The PDK used here is IHP SG13G2 with a modified .lib file: the timing, capacitance and power values were changed, while the .lef, .gds and wire RC files are unchanged. All results below are for the modified .lib, and differ from what the original PDK gives.

**src/rtl/frame_pkg.sv**
```systemverilog
// Shared types for the dual-rail frame scheduler: FSM states, token indices,
// the fixed token value table and the per-frame context payload.
package frame_pkg;

  localparam int unsigned NUM_CH    = 2;
  localparam int unsigned NUM_TOK   = 5;
  localparam int unsigned TOK_IDX_W = 3;

  typedef enum logic [3:0] {
    ST_IDLE,
    ST_ARB,
    ST_TOK_SET,
    ST_WAIT_HI,
    ST_TOK_CLR,
    ST_WAIT_LO,
    ST_NEXT,
    ST_DONE,
    ST_ERR
  } state_e;

  typedef logic [TOK_IDX_W-1:0] tok_idx_t;

  localparam tok_idx_t TOK_FS  = 3'd0;
  localparam tok_idx_t TOK_CH  = 3'd1;
  localparam tok_idx_t TOK_X0  = 3'd2;
  localparam tok_idx_t TOK_DIR = 3'd3;
  localparam tok_idx_t TOK_FE  = 3'd4;

  // Values of the fixed-position tokens; bit i is token i (CH and DIR are per frame)
  localparam logic [NUM_TOK-1:0] TOK_TABLE = 5'b10001;

  typedef struct packed {
    logic     ch;
    logic     dir;
    tok_idx_t idx;
  } frame_ctx_t;

  function automatic logic token_value(input tok_idx_t idx, input logic ch, input logic dir);
    logic v;
    v = 1'b0;
    case (idx)
      TOK_CH:                 v = ch;
      TOK_DIR:                v = dir;
      TOK_FS, TOK_X0, TOK_FE: v = TOK_TABLE[idx];
      default:                v = 1'b0;
    endcase
    return v;
  endfunction

endpackage

```
**src/rtl/frame_scheduler_ack_sync.sv**
```systemverilog
// Multi-flop synchronizer for the asynchronous four-phase ack; resets to 0.
module ack_sync #(
  parameter int unsigned SYNC_STAGES = 2
) (
  input  logic clk,
  input  logic reset_n,
  input  logic d,
  output logic q
);

  logic [SYNC_STAGES-1:0] sync_q;

  always_ff @(posedge clk or negedge reset_n) begin
    if (!reset_n) sync_q <= '0;
    else          sync_q <= {sync_q[SYNC_STAGES-2:0], d};
  end

  assign q = sync_q[SYNC_STAGES-1];

endmodule

```
**src/rtl/frame_scheduler.sv**
```systemverilog
// Round-robin two-channel scheduler emitting five-token dual-rail frames over a
// four-phase ack handshake. Define ACK_TIMEOUT_EN to build the ack-wait timeout.
module frame_scheduler
  import frame_pkg::*;
#(
  parameter int unsigned TIMEOUT_CYCLES = 255,
  parameter int unsigned SYNC_STAGES    = 2
) (
  input  logic              clk,
  input  logic              reset_n,
  input  logic [NUM_CH-1:0] req,
  input  logic [NUM_CH-1:0] dir,
  output logic [NUM_CH-1:0] grant,
  input  logic              ack,
  output logic              bit0_out,
  output logic              bit1_out,
  output logic              busy,
  output logic              done,
  output logic              err
);

  if (SYNC_STAGES < 2 || SYNC_STAGES > 3 || TIMEOUT_CYCLES < 1) begin : g_param_chk
    $error("frame_scheduler: SYNC_STAGES must be 2..3 and TIMEOUT_CYCLES >= 1");
  end

  state_e            state_q, state_d;
  frame_ctx_t        ctx_q, ctx_d;
  logic              prio_q, prio_d;
  logic [NUM_CH-1:0] grant_d;
  logic              busy_d, done_d, err_d, bit0_d, bit1_d;
  logic              ack_s;
  logic              tmo_hit;
  logic              ch_pick;
  logic              tok_c;

  ack_sync #(.SYNC_STAGES(SYNC_STAGES)) u_ack_sync (
    .clk     (clk),
    .reset_n (reset_n),
    .d       (ack),
    .q       (ack_s)
  );

`ifdef ACK_TIMEOUT_EN
  localparam int unsigned TMO_W = $clog2(TIMEOUT_CYCLES + 1);

  logic [TMO_W-1:0] tmo_q;

  // Counts cycles spent in the current wait state; cleared on every state change
  always_ff @(posedge clk or negedge reset_n) begin
    if (!reset_n) begin
      tmo_q <= '0;
    end else if ((state_q == state_d) &&
                 (state_q == ST_WAIT_HI || state_q == ST_WAIT_LO)) begin
      tmo_q <= tmo_q + TMO_W'(1);
    end else begin
      tmo_q <= '0;
    end
  end

  assign tmo_hit = (tmo_q == TMO_W'(TIMEOUT_CYCLES - 1));
`else
  assign tmo_hit = 1'b0;
`endif

  always_ff @(posedge clk or negedge reset_n) begin
    if (!reset_n) state_q <= ST_IDLE;
    else          state_q <= state_d;
  end

  // Next state plus next values of the registered outputs and frame context
  always_comb begin
    state_d = state_q;
    ctx_d   = ctx_q;
    prio_d  = prio_q;
    grant_d = '0;
    busy_d  = busy;
    done_d  = 1'b0;
    err_d   = 1'b0;
    bit0_d  = bit0_out;
    bit1_d  = bit1_out;
    ch_pick = 1'b0;
    tok_c   = 1'b0;

    case (state_q)
      ST_IDLE: begin
        if (|req) begin
          ch_pick   = (&req) ? prio_q : req[1];
          state_d   = ST_ARB;
          grant_d   = ch_pick ? 2'b10 : 2'b01;
          ctx_d.ch  = ch_pick;
          ctx_d.dir = dir[ch_pick];
          ctx_d.idx = TOK_FS;
          prio_d    = ~ch_pick;
          busy_d    = 1'b1;
        end
      end
      ST_ARB: begin
        tok_c   = token_value(ctx_q.idx, ctx_q.ch, ctx_q.dir);
        bit1_d  = tok_c;
        bit0_d  = ~tok_c;
        state_d = ST_TOK_SET;
      end
      ST_TOK_SET: state_d = ST_WAIT_HI;
      ST_WAIT_HI: begin
        if (ack_s) begin
          bit0_d  = 1'b0;
          bit1_d  = 1'b0;
          state_d = ST_TOK_CLR;
        end else if (tmo_hit) begin
          bit0_d  = 1'b0;
          bit1_d  = 1'b0;
          err_d   = 1'b1;
          state_d = ST_ERR;
        end
      end
      ST_TOK_CLR: state_d = ST_WAIT_LO;
      ST_WAIT_LO: begin
        if (!ack_s) begin
          state_d = ST_NEXT;
        end else if (tmo_hit) begin
          err_d   = 1'b1;
          state_d = ST_ERR;
        end
      end
      ST_NEXT: begin
        if (ctx_q.idx == TOK_FE) begin
          done_d  = 1'b1;
          state_d = ST_DONE;
        end else begin
          ctx_d.idx = tok_idx_t'(ctx_q.idx + 3'd1);
          tok_c     = token_value(ctx_d.idx, ctx_q.ch, ctx_q.dir);
          bit1_d    = tok_c;
          bit0_d    = ~tok_c;
          state_d   = ST_TOK_SET;
        end
      end
      ST_DONE, ST_ERR: begin
        busy_d  = 1'b0;
        state_d = ST_IDLE;
      end
      default: begin
        bit0_d  = 1'b0;
        bit1_d  = 1'b0;
        busy_d  = 1'b0;
        state_d = ST_IDLE;
      end
    endcase
  end

  always_ff @(posedge clk or negedge reset_n) begin
    if (!reset_n) begin
      ctx_q    <= '0;
      prio_q   <= 1'b0;
      grant    <= '0;
      busy     <= 1'b0;
      done     <= 1'b0;
      err      <= 1'b0;
      bit0_out <= 1'b0;
      bit1_out <= 1'b0;
    end else begin
      ctx_q    <= ctx_d;
      prio_q   <= prio_d;
      grant    <= grant_d;
      busy     <= busy_d;
      done     <= done_d;
      err      <= err_d;
      bit0_out <= bit0_d;
      bit1_out <= bit1_d;
    end
  end

endmodule

```
**config.mk**
```make
export PLATFORM = ihp-sg13g2
export DESIGN_NAME = frame_scheduler
export DESIGN_NICKNAME = d
export VERILOG_FILES = /design/src/rtl/frame_pkg.sv /design/src/rtl/frame_scheduler_ack_sync.sv /design/src/rtl/frame_scheduler.sv
export SDC_FILE = /design/constraint.sdc
export NUM_CORES = 1
export LEC_CHECK = 0
export ABC_AREA = 1
export BUFFER_PORTS_ARGS = -buffer_cell sg13g2_buf_2
export CORE_MARGIN = 22
export CORE_UTILIZATION = 40
export DETAILED_ROUTE_END_ITERATION = 8
export GPL_TIMING_DRIVEN = 0
export LIB_FILES = /design/modified/sg13g2_stdcell_typ_1p20V_25C.lib
export PLACE_DENSITY = 0.66
export SYNTH_ARGS = -nofsm -noshare
export SYNTH_HDL_FRONTEND = slang
export SYNTH_SLANG_ARGS = --single-unit
```
**constraint.sdc**
```tcl
create_clock -name clk -period 1.6 [get_ports clk]
set_input_delay 0.08 -clock clk [delete_from_list [all_inputs] [get_ports clk]]
set_output_delay 0.08 -clock clk [all_outputs]
set_load 0.05 [all_outputs]
```
**ihp-sg13g2_excerpts/config.mk**
```make
# Some lines of ihp-sg13g2/config.mk
# A value set with ?= is a default, which the design's own settings replace.
export DONT_USE_CELLS += \
sg13g2_lgcp_1 \
sg13g2_sighold \
sg13g2_slgcp_1 \
sg13g2_dfrbp_2
export CORE_MARGIN ?= 17.5
export PLACE_DENSITY ?= 0.65
export MIN_ROUTING_LAYER    ?= Metal2
export MAX_ROUTING_LAYER    ?= Metal5
```
**ihp-sg13g2_excerpts/tech.lef**
```lef
# Some lines of ihp-sg13g2/lef/sg13g2_tech.lef
LAYER Metal2
  TYPE ROUTING ;
  DIRECTION VERTICAL ;
  PITCH 0.48 ;
  WIDTH 0.20 ;
END Metal2
LAYER Metal3
  TYPE ROUTING ;
  DIRECTION HORIZONTAL ;
  PITCH 0.42 ;
  WIDTH 0.20 ;
END Metal3
LAYER Metal4
  TYPE ROUTING ;
  DIRECTION VERTICAL ;
  PITCH 0.48 ;
  WIDTH 0.20 ;
END Metal4
LAYER Metal5
  TYPE ROUTING ;
  DIRECTION HORIZONTAL ;
  PITCH 0.42 ;
  WIDTH 0.20 ;
END Metal5
# Some lines of ihp-sg13g2/lef/sg13g2_stdcell.lef
SITE CoreSite
  CLASS CORE ;
  SIZE 0.48 BY 3.78 ;
END CoreSite
```
**ihp-sg13g2_excerpts/setRC.tcl**
```tcl
# Some lines of ihp-sg13g2/setRC.tcl
# kohm/um and pF/um, for estimates until the routed wires are extracted.
set_layer_rc -layer Metal2 -resistance 2.53519E-03 -capacitance 1.69121E-04
set_layer_rc -layer Metal3 -resistance 1.54329E-03 -capacitance 1.82832E-04
set_layer_rc -layer Metal4 -resistance 6.31424E-04 -capacitance 1.66454E-04
set_layer_rc -layer Metal5 -resistance 6.84051E-04 -capacitance 8.57431E-05
set_wire_rc -signal -resistance 2.07259E-03 -capacitance 1.73072E-04
set_wire_rc -clock -resistance 2.48603E-03 -capacitance 1.44812E-04
```
**ihp-sg13g2_excerpts/modified/cells.lib**
```liberty
/* modified .lib (not the original values) */
/* An excerpt, not the whole library; the values are the modified ones that the flow read. It holds,
   for a selection of cell families, the type with the most instances after synthesis of the first
   run. Some cells of the worst setup path after layout of the first run are included. Delay tables
   are given for some arcs of that path, cut to the rows and columns near its slews and loads. Where
   several tables fit an arc's edges, the slowest sets its delay; tables that set no delay on this
   path are left out. Further tables are examples, with their first few index points only.
   Everything else is left out. */
/* /design/modified/sg13g2_stdcell_typ_1p20V_25C.lib (modified) */
library (sg13g2_stdcell_typ_1p20V_25C) {
  delay_model : table_lookup;
  capacitive_load_unit (1,pf);
  leakage_power_unit : "1pW";
  time_unit : "1ns";
  voltage_unit : "1V";
  nom_voltage : 1.2;
  power_lut_template (POWER_7x7ds1) {
    variable_1 : input_transition_time;
    variable_2 : total_output_net_capacitance;
  }
  lu_table_template (TIMING_DELAY_7x7ds1) {
    variable_1 : input_net_transition;
    variable_2 : total_output_net_capacitance;
  }
  power_lut_template (passive_POWER_7x1ds1) {
    variable_1 : input_transition_time;
  }
  cell (sg13g2_a21oi_2) {
    area : 14.5152;
    cell_leakage_power : 222.078;
    pin (Y) {
      direction : "output";
      function : "!((A1*A2)+B1)";
      max_capacitance : 0.6;
      timing () {
        related_pin : "A1";
        timing_sense : negative_unate;
        timing_type : combinational;
        cell_rise (TIMING_DELAY_7x7ds1) {
          index_1 ("0.0186, 0.0966, 0.174");
          index_2 ("0.001, 0.0468, 0.078");
          values ( \
            "0.0529346, 0.221365, 0.333562", \
            "0.0834494, 0.261507, 0.374275", \
            "0.0994971, 0.295146, 0.409333" \
          );
        }
      }
    }
    pin (A1) {
      direction : "input";
      capacitance : 0.00744069;
    }
    pin (A2) {
      direction : "input";
      capacitance : 0.00778276;
    }
    pin (B1) {
      direction : "input";
      capacitance : 0.00721934;
    }
  }
  cell (sg13g2_and2_1) {
    area : 9.072;
    cell_leakage_power : 82.566;
    pin (X) {
      direction : "output";
      function : "(A*B)";
      max_capacitance : 0.3;
      timing () {
        related_pin : "A";
        timing_sense : positive_unate;
        timing_type : combinational;
        cell_rise (TIMING_DELAY_7x7ds1) {
          index_1 ("0.0186, 0.0966");
          index_2 ("0.001, 0.0234");
          values ( \
            "0.0822089, 0.167502", \
            "0.122124, 0.208624" \
          );
        }
      }
    }
    pin (A) {
      direction : "input";
      capacitance : 0.00254256;
    }
    pin (B) {
      direction : "input";
      capacitance : 0.00253612;
    }
  }
  cell (sg13g2_buf_1) {
    area : 7.2576;
    cell_leakage_power : 73.9124;
    pin (X) {
      direction : "output";
      function : "A";
      max_capacitance : 0.3;
      timing () {
        related_pin : "A";
        timing_sense : positive_unate;
        timing_type : combinational;
        cell_rise (TIMING_DELAY_7x7ds1) {
          index_1 ("0.0186, 0.0966");
          index_2 ("0.001, 0.0234");
          values ( \
            "0.0521859, 0.121081", \
            "0.087123, 0.156689" \
          );
        }
      }
    }
    pin (A) {
      direction : "input";
      capacitance : 0.00244446;
    }
  }
  cell (sg13g2_dfrbpq_1) {
    area : 48.9888;
    cell_leakage_power : 454.359;
    pin (Q) {
      direction : "output";
      function : "IQ";
      max_capacitance : 0.3;
      timing () {
        related_pin : "CLK";
        timing_sense : non_unate;
        timing_type : rising_edge;
        cell_rise (TIMING_DELAY_7x7ds1) {
          index_1 ("0.0186, 0.0966");
          index_2 ("0.0234, 0.039, 0.0648");
          values ( \
            "0.259221, 0.3099, 0.393988", \
            "0.303851, 0.354667, 0.438336" \
          );
        }
      }
    }
    pin (CLK) {
      direction : "input";
      capacitance : 0.00279738;
      internal_power () {
        rise_power (passive_POWER_7x1ds1) {
          index_1 ("0.0186, 0.0966, 0.174");
          values ( \
            "0.00706995, 0.00682272, 0.00683962" \
          );
        }
      }
    }
    pin (D) {
      direction : "input";
      capacitance : 0.00143382;
    }
    pin (RESET_B) {
      direction : "input";
      capacitance : 0.00513753;
    }
    ff (IQ,IQN) {
      clear : "RESET_B'";
      clocked_on : "CLK";
      next_state : "D";
    }
  }
  cell (sg13g2_inv_1) {
    area : 5.4432;
    cell_leakage_power : 37.8019;
    pin (Y) {
      direction : "output";
      function : "!(A)";
      max_capacitance : 0.3;
    }
    pin (A) {
      direction : "input";
      capacitance : 0.00341227;
    }
  }
  cell (sg13g2_inv_2) {
    area : 7.2576;
    pin (Y) {
      direction : "output";
      function : "!(A)";
      max_capacitance : 0.6;
      timing () {
        related_pin : "A";
        timing_sense : negative_unate;
        timing_type : combinational;
        cell_fall (TIMING_DELAY_7x7ds1) {
          index_1 ("0.0966, 0.174");
          index_2 ("0.001, 0.0468, 0.078");
          values ( \
            "0.0533802, 0.182908, 0.241862", \
            "0.067021, 0.235856, 0.305155" \
          );
        }
      }
    }
    pin (A) {
      direction : "input";
      capacitance : 0.00675311;
    }
  }
  cell (sg13g2_inv_8) {
    area : 18.144;
    pin (Y) {
      direction : "output";
      function : "!(A)";
      max_capacitance : 2.4;
      timing () {
        related_pin : "A";
        timing_sense : negative_unate;
        timing_type : combinational;
        cell_fall (TIMING_DELAY_7x7ds1) {
          index_1 ("0.0966, 0.174, 0.3294");
          index_2 ("0.001, 0.1872, 0.312");
          values ( \
            "0.0484923, 0.183902, 0.243234", \
            "0.0604027, 0.236858, 0.306624", \
            "0.0752255, 0.316075, 0.406026" \
          );
        }
      }
    }
    pin (A) {
      direction : "input";
      capacitance : 0.0267163;
    }
  }
  cell (sg13g2_nand2_1) {
    area : 7.2576;
    cell_leakage_power : 81.2456;
    pin (Y) {
      direction : "output";
      function : "!(A*B)";
      max_capacitance : 0.3;
      timing () {
        related_pin : "B";
        timing_sense : negative_unate;
        timing_type : combinational;
        cell_rise (TIMING_DELAY_7x7ds1) {
          index_1 ("0.0186, 0.0966");
          index_2 ("0.001, 0.0234, 0.039");
          values ( \
            "0.0370707, 0.126332, 0.18695", \
            "0.0731312, 0.186862, 0.249218" \
          );
        }
      }
      internal_power () {
        related_pin : "B";
        rise_power (POWER_7x7ds1) {
          index_1 ("0.0186, 0.0966, 0.174");
          index_2 ("0.001, 0.0234, 0.039");
          values ( \
            "0.00197569, 0.00212513, 0.00210013", \
            "0.00182118, 0.00198725, 0.00199251", \
            "0.00193902, 0.00192479, 0.00196238" \
          );
        }
      }
    }
    pin (A) {
      direction : "input";
      capacitance : 0.00343426;
    }
    pin (B) {
      direction : "input";
      capacitance : 0.00354396;
    }
  }
  cell (sg13g2_nand2_2) {
    area : 10.8864;
    pin (Y) {
      direction : "output";
      function : "!(A*B)";
      max_capacitance : 0.6;
      timing () {
        related_pin : "A";
        timing_sense : negative_unate;
        timing_type : combinational;
        cell_fall (TIMING_DELAY_7x7ds1) {
          index_1 ("0.0966, 0.174");
          index_2 ("0.001, 0.0468");
          values ( \
            "0.0681299, 0.237839", \
            "0.0846432, 0.28818" \
          );
        }
      }
    }
    pin (A) {
      direction : "input";
      capacitance : 0.00665403;
    }
    pin (B) {
      direction : "input";
      capacitance : 0.00679862;
    }
  }
  cell (sg13g2_nor2_2) {
    area : 10.8864;
    cell_leakage_power : 94.5408;
    pin (Y) {
      direction : "output";
      function : "!(A+B)";
      max_capacitance : 0.3;
      timing () {
        related_pin : "B";
        timing_sense : negative_unate;
        timing_type : combinational;
        cell_rise (TIMING_DELAY_7x7ds1) {
          index_1 ("0.0186, 0.0966");
          index_2 ("0.001, 0.0234");
          values ( \
            "0.0450383, 0.14401", \
            "0.0747981, 0.193201" \
          );
        }
      }
    }
    pin (A) {
      direction : "input";
      capacitance : 0.00783448;
    }
    pin (B) {
      direction : "input";
      capacitance : 0.00756583;
    }
  }
  cell (sg13g2_o21ai_1) {
    area : 9.072;
    cell_leakage_power : 139.304;
    pin (Y) {
      direction : "output";
      function : "!((A1+A2)*B1)";
      max_capacitance : 0.3;
      timing () {
        related_pin : "B1";
        timing_sense : negative_unate;
        timing_type : combinational;
        when : "(!A1 * A2)";
        cell_rise (TIMING_DELAY_7x7ds1) {
          index_1 ("0.0966, 0.174");
          index_2 ("0.001, 0.0234, 0.039");
          values ( \
            "0.0449928, 0.13253, 0.180613", \
            "0.0562611, 0.165105, 0.217126" \
          );
        }
      }
      internal_power () {
        related_pin : "B1";
        rise_power (POWER_7x7ds1) {
          index_1 ("0.0186, 0.0966");
          index_2 ("0.001, 0.0234, 0.039");
          values ( \
            "0.00157079, 0.00204713, 0.00204006", \
            "0.00142854, 0.00182821, 0.00186435" \
          );
        }
      }
    }
    pin (A1) {
      direction : "input";
      capacitance : 0.00394471;
    }
    pin (A2) {
      direction : "input";
      capacitance : 0.0039085;
    }
    pin (B1) {
      direction : "input";
      capacitance : 0.00375527;
    }
  }
  cell (sg13g2_tielo) {
    area : 7.2576;
    cell_leakage_power : 49.7493;
    pin (L_LO) {
      direction : "output";
      function : "0";
    }
  }
  cell (sg13g2_xnor2_1) {
    area : 14.5152;
    cell_leakage_power : 130.494;
    pin (Y) {
      direction : "output";
      function : "!(A^B)";
      max_capacitance : 0.3;
      timing () {
        related_pin : "A";
        timing_sense : non_unate;
        timing_type : combinational;
        cell_rise (TIMING_DELAY_7x7ds1) {
          index_1 ("0.0186, 0.0966");
          index_2 ("0.001, 0.0234");
          values ( \
            "0.0864898, 0.2964", \
            "0.130281, 0.347547" \
          );
        }
      }
    }
    pin (A) {
      direction : "input";
      capacitance : 0.00550935;
    }
    pin (B) {
      direction : "input";
      capacitance : 0.00498654;
    }
  }
}
```
Results with the modified .lib:
[Yosys cells after proc, flatten, opt, wreduce, memory -nomap -nowiden]
Memories as Yosys holds them, arrays and structs flattened.
Cells that the tools add are included.
Word-level totals
  flip-flop bits (word level): 18
  bits in latches: 0
  bits in writable memories: 0
  memory bits (read-only): 16
  bits of input ports: 7
  output and inout port bits: 7
  word-level logic and storage cells: 87
  memories kept: 2
Cells by class
  add/subtract/negate cells: 1
  multiply operators: 0
  divide/modulo/power cells: 0
  order comparisons: 3
  eq/ne operators: 20
  shifts and indexed selects: 0
  mux-type cells: 30
  bitwise gates (word level): 5
  reductions and logical operators: 15
Memory list
  (no name shown): words 8, bits a word 1, read ports 1, clocked after Yosys merged registers in 0, write ports 0, line frame_pkg.sv:44  | TOK_FS, TOK_X0, TOK_FE: v = TOK_TABLE[idx];
  (no name shown): words 8, bits a word 1, read ports 1, clocked after Yosys merged registers in 0, write ports 0, line frame_pkg.sv:44
Operators with widths (count)
  $pmux W4 S7: 1
  $eq A4 B3 Y1 const B: 4
  $mux W1: 14
  $eq A3 B2 Y1 const B: 4
  $mux W4: 3
  $reduce_or A6 Y1: 2
  $mux W3: 3
  $reduce_and A3 Y1: 3
  $eq A4 B2 Y1 const B: 2
  $lt A3 B4 Y1 const B: 2
  $pmux W1 S4: 2
  $eq A3 B1 Y1 const B: 2
  $eq A3 B3 Y1 const B: 2
  $logic_not A3 Y1: 2
  $mux W2: 3
  $ne A2 B2 Y1 const B: 3
  $pmux W1 S3: 2
  $pmux W3 S2: 1
  $reduce_and A2 Y1: 3
  $reduce_or A3 Y1: 2
  $not A1 Y1: 5
  $eq A4 B1 Y1 const B: 1
  $eq A4 B4 Y1 const B: 1
  $logic_not A4 Y1: 1
  6 further kinds: 6

[Longest topological paths before layout]
Gate-level depths: netlist of the first run.
  depth after elaboration: 9
  mapped depth: 9
  mapped depth without buffers: 9

[Modules after synthesis]
Synthesis of the first run repeated with hierarchy kept, for this count alone.
Unflattened totals
  cells, all modules: 104
  area total of the unflattened synthesis: 1544.1 um^2
By module, submodules not included
  frame_scheduler: instances 1, cells an instance 102, area an instance 1446.1 um^2, sequential area each 734.8 um^2
  ack_sync: instances 1, cells an instance 2, area an instance 98.0 um^2, sequential area each 98.0 um^2

[Worst setup path after synthesis of the first run]
OpenSTA, ideal clock, no wires.
  kind: register to register
  start: register state_q[0]
  end: register bit1_out
  library setup time: 0.146 ns
  arrival time: 1.061 ns
  required time: 1.454 ns
  slack: 0.393 ns
  cell stages (with the launch flop): 9
  path buffers: 0
  clock period less this slack: 1.207 ns
  cell sequence: dfrbpq_1 inv_8 nor2_2 inv_2 nor2_2 nand2_2 o21ai_1 nand2_1 nand2_1
On the way
  cells in the longest elaborated chain, start to end: 4
  elaborated cells on any way between the ends: 15
  classes of those cells: eq/ne: 10; mux: 1; bitwise: 1; reduce/logical: 3
RTL lines
  from (decl): line frame_scheduler.sv:26  | state_e state_q, state_d;
  from (signal assigned): line frame_scheduler.sv:67  | else state_q <= state_d;
  parallel branches: the longest is 4 deep, another holds $reduce_or A6 Y1
  to (signal assigned): line frame_scheduler.sv:168  | bit1_out <= bit1_d;
  to (decl): line frame_scheduler.sv:16  | output logic bit1_out,
Parallel ways; which one is timed is not known.
A chain may end at the register's enable or synchronous reset.

[Final worst setup path of the first run]
Ends and elaborated chain as after synthesis.

[Use of the excerpt's cells after synthesis of the first run]
Cells by type
  dfrbpq_1: count 17, area of all instances 832.8 um^2
  o21ai_1: count 15, area of all instances 136.1 um^2
  nand2_1: count 14, area of all instances 101.6 um^2
  inv_1: count 13, area of all instances 70.8 um^2
  nor2_2: count 6, area of all instances 65.3 um^2
  nand2_2: count 3, area of all instances 32.7 um^2
  and2_1: count 3, area of all instances 27.2 um^2
  inv_2: count 3, area of all instances 21.8 um^2
  a21oi_2: count 2, area of all instances 29.0 um^2
  inv_8: count 1, area of all instances 18.1 um^2
  xnor2_1: count 1, area of all instances 14.5 um^2
  buf_1: count 1, area of all instances 7.3 um^2
  tielo: count 1, area of all instances 7.3 um^2
  types not in the excerpt (8): count 20, area of all instances 196.0 um^2
  total: count 100, area of all instances 1560.4 um^2

[Cell delays on the worst setup path of the routed design of the first run]
With extracted wires. A load is pins plus wire; the timer also models wire resistance, so a delay can differ from the table's value at that load.
Launch
  kind: register to register
  launch clock arrival: 0.2019 ns
Arc by arc
  dfrbpq_1: timing arc CLK to Q, transitions rise to rise, wire delay to the input 0.0000 ns, slew at the input 0.0551 ns, fanout 3, load 0.0448 pF, arc delay 0.3493 ns
  inv_8: timing arc A to Y, transitions rise to fall, wire delay to the input 0.0005 ns, slew at the input 0.2177 ns, fanout 5, load 0.0306 pF, arc delay 0.0955 ns
  nor2_2: timing arc B to Y, transitions fall to rise, wire delay to the input 0.0001 ns, slew at the input 0.0702 ns, fanout 2, load 0.0122 pF, arc delay 0.1208 ns
  inv_2: timing arc A to Y, transitions rise to fall, wire delay to the input 0.0001 ns, slew at the input 0.1106 ns, fanout 2, load 0.0143 pF, arc delay 0.0954 ns
  nor2_2: timing arc B to Y, transitions fall to rise, wire delay to the input 0.0001 ns, slew at the input 0.0661 ns, fanout 2, load 0.0126 pF, arc delay 0.1206 ns
  nand2_2: timing arc A to Y, transitions rise to fall, wire delay to the input 0.0002 ns, slew at the input 0.1088 ns, fanout 4, load 0.0195 pF, arc delay 0.1413 ns
  o21ai_1: timing arc B1 to Y, transitions fall to rise, wire delay to the input 0.0003 ns, slew at the input 0.1131 ns, fanout 3, load 0.0130 pF, arc delay 0.0966 ns
  nand2_1: timing arc A to Y, transitions rise to fall, wire delay to the input 0.0001 ns, slew at the input 0.1437 ns, fanout 1, load 0.0043 pF, arc delay 0.1112 ns
  nand2_1: timing arc B to Y, transitions fall to rise, wire delay to the input 0.0000 ns, slew at the input 0.0800 ns, fanout 1, load 0.0017 pF, arc delay 0.0690 ns
At the end point
  arrival time: 1.4030 ns
  required time: 1.6655 ns
  slack: 0.2625 ns

Results with the modified .lib:
==> results.tsv, run 1 <==
stage	metric	value	unit
run_status	status	complete, no violations	
detailed_routing	DR vias	676	
worst_setup_path	Crit path arrival time	1.40	ns
worst_setup_path	CP max stage cell	dfrbpq_1	
worst_setup_path	CP top delay family	simple AND/OR/NAND/NOR gates	
timing	fmax	748	MHz
clocking	root buf cell	buf_2	
die	Rows	16	
yosys	Mapped Area	1560	um2
layout	Area Growth Syn to Fin	13.6	%
grt	vias in the first global route	675	
detailed_routing	DR iter-0 viols	30	
placed_design	GP Congestion	0.512	
timing	fin crit share	83.6	%
die	chip height	106	um
worst_setup_path	CP Data Required Time	1.67	ns
worst_setup_path	Worst setup EP type	flop	
timing	Sum Neg Setup Slack	0	ns
layout	# nets final	129	
layout	Fillers	232	
die	die area	11300	um2
detailed_routing	DRT Pass-1 Iters	4	
grt	initial antenna violation count	0	
clocking	Longest Clk Path Bufs	2	
clocking	clock latency at the later pin of the worst-skew pair	0.20	ns
yosys	sequential share of the synthesized area	53.4	%
timing	Setup Skew	0.00229	ns
timing	Slew HR	82.5	%
layout	fin util	47.3	%
detailed_routing	final WL	2430	um
die	Ports	14	
grt	first-pass GRT wire length	4000	um
layout	Post-Layout Cell Count	123	
min_path	Hold Crit Class	in2async	
placed_design	IO buf count	12	
power	power per cell area	741	nW/um2
timing	# setup viols final	0	
die	Tap Cells	0	
worst_setup_path	max incr delay on CP	0.35	ns
yosys	Cells after Synth	100	
placed_design	# placed instances	114	
die	Die W	106	um
clocking	H-tree levels	2	
detailed_routing	Antenna Nets Post-Route	0	
yosys	mean area per synthesized cell	15.6	um2
yosys	#FFs+latches synth	17	
timing	Final min period	1.34	ns
die	initial core utilization	41.7	%
detailed_routing	Metal3 wire len	1200	um
worst_setup_path	crit start category	flop	
clocking	Reg clk slew, reported paths	0.06	ns
detailed_routing	Vias/cell	5.50	
yosys	synth unique cells	21	
detailed_routing	Metal2 wire length	1200	um
yosys	synthesized netlist net count	107	
grt	GRT Residual Overflow	0	
clocking	Num CTS Buffers	5	
clocking	CTS tree	built	
placed_design	DP HPWL	1900	um
grt	pin count of the biggest net entering global routing	9	
timing	final hold vios	0	
worst_setup_path	CP Cell Sequence	inv_8, nor2_2, inv_2, nor2_2, nand2_2, o21ai_1, nand2_1, nand2_1	
timing	Worst-Margin Slew	0.439	ns
yosys	warnings from Yosys	1	
worst_setup_path	CP Max Fanout	5	
timing	Slew Viols, Final	0	
detailed_routing	DR DRC count	0	
timing	pins over their fanout limit	0	
die	core outline area	3740	um2
clocking	# resized after CTS	0	
detailed_routing	WL Metal4	32	um
power	Pleak	0.112	uW
worst_setup_path	critical path type	reg2reg	
layout	share of layout cells above drive strength 1	30.9	%
clocking	Clock Sink Count	17	
power	VDD IR max	5.22	mV
detailed_routing	wire per inst	19.7	um
worst_setup_path	Buf/Inv on CP	2	
timing	RSZ-0062 raised after global routing	no	
power	Final Power	1310	uW
layout	antenna fix cells	0	
grt	gr usage total	3.41	%
run	Max-Cap Viols	0	
==> cell type report <==
cell class,count,area (um2),share of cell area (%)
buffer,1,7.26,0.409
timing repair buffer,15,140,7.88
tie,1,7.26,0.409
clock buffer,8,72.6,4.09
multi-input combinational,63,591,33.4
inverter,18,122,6.86
sequential,17,833,47.0
==> flip-flops by register name, summed over array words and instances, names as in the netlist <==
signal	flops
bit1_out	1
ctx_q	5
done	1
grant	2
u_ack_sync.sync_q	2
bit0_out	1
state_q	3
prio_q	1
busy	1
==> Yosys cell counts <==
| master | n | area (um2) |
|---|---|---|
| a21o_1 | 2 | 25.4 |
| a21oi_1 | 2 | 18.1 |
| a21oi_2 | 2 | 29.0 |
| and2_1 | 3 | 27.2 |
| buf_1 | 1 | 7.26 |
| dfrbpq_1 | 17 | 833 |
| inv_1 | 13 | 70.8 |
| inv_2 | 3 | 21.8 |
| inv_4 | 1 | 10.9 |
| inv_8 | 1 | 18.1 |
| nand2_1 | 14 | 102 |
| nand2_2 | 3 | 32.7 |
| nand3_1 | 7 | 63.5 |
| nor2_1 | 3 | 21.8 |
| nor2_2 | 6 | 65.3 |
| nor2b_2 | 1 | 12.7 |
| nor3_1 | 3 | 27.2 |
| nor3_2 | 1 | 16.3 |
| o21ai_1 | 15 | 136 |
| tielo | 1 | 7.26 |
| xnor2_1 | 1 | 14.5 |
==> report_power, final <==
group          internal (uW)  switching, uW
sequential               495            108
clock                    110           97.6
combinational            168            335
==> what timing repair did <==
item,in CTS,in global routing
hold buffers,1,0
setup buffers,0,0
hold endpoints to repair,1,0
==> cells in the final DEF, fill, tap and decap left out, types with 2 or more instances in the layout <==
cell,netlist,routed
buf_2,0,20
dfrbpq_1,17,17
o21ai_1,15,15
nand2_1,14,14
inv_1,13,13
nand3_1,7,7
nor2_2,6,6
nand2_2,3,3
inv_2,3,3
nor2_1,3,3
and2_1,3,3
nor3_1,3,3
buf_1,1,3
a21oi_2,2,2
a21o_1,2,2
a21oi_1,2,2
==> worst paths after layout <==
check / startpoint / end / slack [ns] / cells past startpoint
max: state_q[0] / bit1_out / 0.26 / 8
min: reset_n / done / 0.08 / 1
max reg2reg: state_q[0] / bit1_out / 0.26 / 8
min reg2reg: u_ack_sync.sync_q[0] / u_ack_sync.sync_q[1] / 0.24 / 0
max in group asynchronous: reset_n / busy / 0.91 / 3
min in group clk: dir[1] / ctx_q[3] / 0.12 / 3
==> logic make-up after synthesis <==
group           Yosys count  synth area share [%]
flops                    17                  53.4
buf+inv                  19                  8.26
xor+xnor                  1                 0.930
compound gates           21                  13.4
simple gates             41                  23.6
other cells               1                 0.465
==> metal layers <==
layer	vias to the layer above	track usage (%)	share of wire (%)
Metal1	379	-	-
Metal2	286	8.26	49
Metal3	11	5.70	49
Metal4	0	0	1.3
Metal5	-	0	0
==> per-stage QoR <==
stage | setup slack [ns] | hold WS, ns | area [um2]
2_1_floorplan | 0.393 | 0.118 | 1560
6_report | 0.263 | 0.0827 | 1770
4_1_cts | 0.257 | 0.0814 | 1770
3_5_place_dp | 0.282 | 0.182 | 1680
5_1_grt | 0.136 | 0.0659 | 1770
3_3_place_gp | 0.289 | 0.182 | 1670
No activity file was read; power rests on OpenSTA's default activity.
==> run 2: changes to the inputs <==
- clock period: 1.6 -> 1.3 ns (I/O delays scaled with it)
Results with the modified .lib:
==> run 2 against run 1 <==
Compared with the run above:
- utilization grew 3.0 points
- global-route usage is essentially flat
- final area grew 6.2%
- first-iteration DRC count grew 17%
- total power grew 29%
- die area is the same
- combinational power grew 38%
==> results.tsv, run 2 (synthesis gave the netlist of run 1 again) <==
stage	metric	value	unit	change
timing	fmax	798	MHz	+6.7%
grt	Metal3 GRT Util	5.80	%	+0.098 points
layout	antenna fix cells	0		unchanged
worst_setup_path	Worst setup EP type	flop		
grt	busiest grt layer	Metal2		
timing	fin crit share	96.4	%	+13 points
detailed_routing	DRT Pass-1 Iters	4		unchanged
die	core outline area	3740	um2	unchanged
die	chip height	106	um	unchanged
power	VDD IR max	6.82	mV	+31%
layout	Fillers	221		-4.7%
grt	gr usage total	3.46	%	+0.047 points
run_status	status	complete, no violations		
worst_setup_path	crit start category	flop		
worst_setup_path	Crit path arrival time	1.32	ns	-0.08 ns
clocking	Reg clk slew, reported paths	0.06	ns	about the same
layout	area of the multi-input gates	599	um2	+1.2%
run	Max-Cap Viols	0		unchanged
grt	first-pass GRT wire length	4070	um	+1.6%
timing	Worst-Margin Slew	0.239	ns	-0.200 ns
grt	Metal4 Resource Use GR	0	%	unchanged
clocking	Longest Clk Path Bufs	2		unchanged
timing	Slew Viols, Final	0		unchanged
worst_setup_path	setup slack, reg-to-reg	0.05	ns	-0.22 ns
die	die area	11300	um2	unchanged
timing	Slew HR	90.5	%	+8.0 points
layout	Reg with most FFs	ctx_q		
timing	# setup viols final	0		unchanged
grt	Metal2 GRT Util	8.35	%	+0.089 points
layout	share of layout cells above drive strength 1	33.3	%	+2.4 points
clocking	CTS tree	built		
clocking	Num CTS Buffers	5		unchanged
min_path	Hold Crit Class	in2async		
die	Tap Cells	0		unchanged
power	Pleak	0.108	uW	-4.0%
grt	GRT Residual Overflow	0		unchanged
timing	WHS	0.0673	ns	-0.0154 ns
clocking	Clock Sink Count	17		unchanged
timing	RSZ-0062 raised after global routing	yes		
timing	pins over their fanout limit	0		unchanged
worst_setup_path	CP Data Required Time	1.37	ns	-0.30 ns
detailed_routing	wire per inst	19.5	um	-1.5%
worst_setup_path	CP Max Fanout	4		-1
timing	Final min period	1.25	ns	-0.0837 ns
die	Rows	16		unchanged
timing	Setup Skew	0.00227	ns	-0.0000145 ns
detailed_routing	DR DRC count	0		unchanged
placed_design	GP Congestion	0.512		unchanged
die	Ports	14		unchanged
layout	Largest register FFs	5		unchanged
grt	vias in the first global route	691		+2.4%
layout	commonest non-fill, non-tap cells in the layout	21 x buf_2, 15 x o21ai_1, 14 x nand2_1		
layout	fin util	50.3	%	+3.0 points
grt	pin count of the biggest net entering global routing	9		unchanged
placed_design	IO buf count	12		unchanged
timing	final hold vios	0		unchanged
die	initial core utilization	41.7	%	unchanged
worst_setup_path	critical path type	reg2reg		
layout	Reg area	840	um2	+0.87%
layout	most common cell after layout, fill and taps aside	buf_2		
detailed_routing	DR iter-0 viols	35		+17%
detailed_routing	Antenna Nets Post-Route	0		unchanged
detailed_routing	final WL	2630	um	+8.1%
layout	Largest regs	ctx_q (5), state_q (3)		
layout	# nets final	141		+9.3%
grt	initial antenna violation count	0		unchanged
power	power per cell area	902	nW/um2	+22%
layout	Area Growth Syn to Fin	20.7	%	
clocking	clock latency at the later pin of the worst-skew pair	0.21	ns	about the same
clocking	H-tree levels	2		unchanged
detailed_routing	DR vias	743		+9.9%
clocking	root buf cell	buf_2		
placed_design	DP HPWL	1900	um	unchanged
detailed_routing	Vias/cell	5.50		+0.14%
die	Die W	106	um	unchanged
## run 2: changes by cell type in the layout (fill, tap and decap cells not counted)
cell,change
dfrbpq_1,-4
nor3_1,-1
nor3_2,+1
buf_1,+10
buf_2,+1
buf_4,+1
dfrbpq_2,+4
## run 2: timing repair
item | in CTS | in global routing
setup buffers | 3 | 9
endpoints found under the setup margin | 9 | 8
hold buffers | 1 | 0
resized for setup | 2 | 3
pin swaps | 2 | 7
hold endpoints to repair | 1 | 0
## run 2: final timing paths
path / from / endpoint / cells past startpoint
worst min-delay path: reset_n / done / 1
worst max-delay path: state_q[0] / bit1_out / 8
worst min register to register: u_ack_sync.sync_q[0] / u_ack_sync.sync_q[1] / 0
worst max register to register: state_q[0] / bit1_out / 8
max in group asynchronous: reset_n / busy / 3
min in group clk: dir[1] / ctx_q[3] / 3
## run 2: area by class of cell
type                       count  area share (%)
multi-input combinational     63            31.8
inverter                      18            6.45
sequential                    17            44.6
timing repair buffer          27            12.5
buffer                         1           0.385
clock buffer                   8            3.85
tie                            1           0.385
## run 2: critical path, cell delays in order, from the launching register on
cell	delay [ns]
dfrbpq_2	0.28
inv_8	0.07
nor2_2	0.11
inv_2	0.09
nor2_2	0.13
nand2_2	0.15
o21ai_1	0.10
nand2_1	0.12
nand2_1	0.06
## run 2: per-layer routing
| metal | wire length (um) | share of wire [%] |
|---|---|---|
| Metal2 | 1270 | 48 |
| Metal3 | 1270 | 48 |
| Metal4 | 92 | 3.5 |
| Metal5 | 0 | 0 |
## run 2: power by group
| group | internal (uW) | total, uW | switching (uW) |
|---|---|---|---|
| registers | 616 | 747 | 130 |
| logic | 252 | 695 | 443 |
| clock network | 135 | 257 | 121 |
| total | 1000 | 1700 | 695 |
## run 2: stage by stage
| stage | setup slack, ns | instance area (um2) | TNS [ns] | std cells | power (uW) |
|---|---|---|---|---|---|
| floorplan | 0.0935 | 1560 | 0 | 100 | 1220 |
| global placement | -0.0106 | 1670 | -0.0106 | 112 | 1350 |
| detailed placement | -0.0183 | 1680 | -0.0514 | 114 | 1370 |
| CTS | 0.00967 | 1810 | 0 | 126 | 1650 |
| global route | -0.0546 | 1880 | -0.0717 | 135 | 1810 |
| finish | 0.0462 | 1880 | 0 | 135 | 1700 |
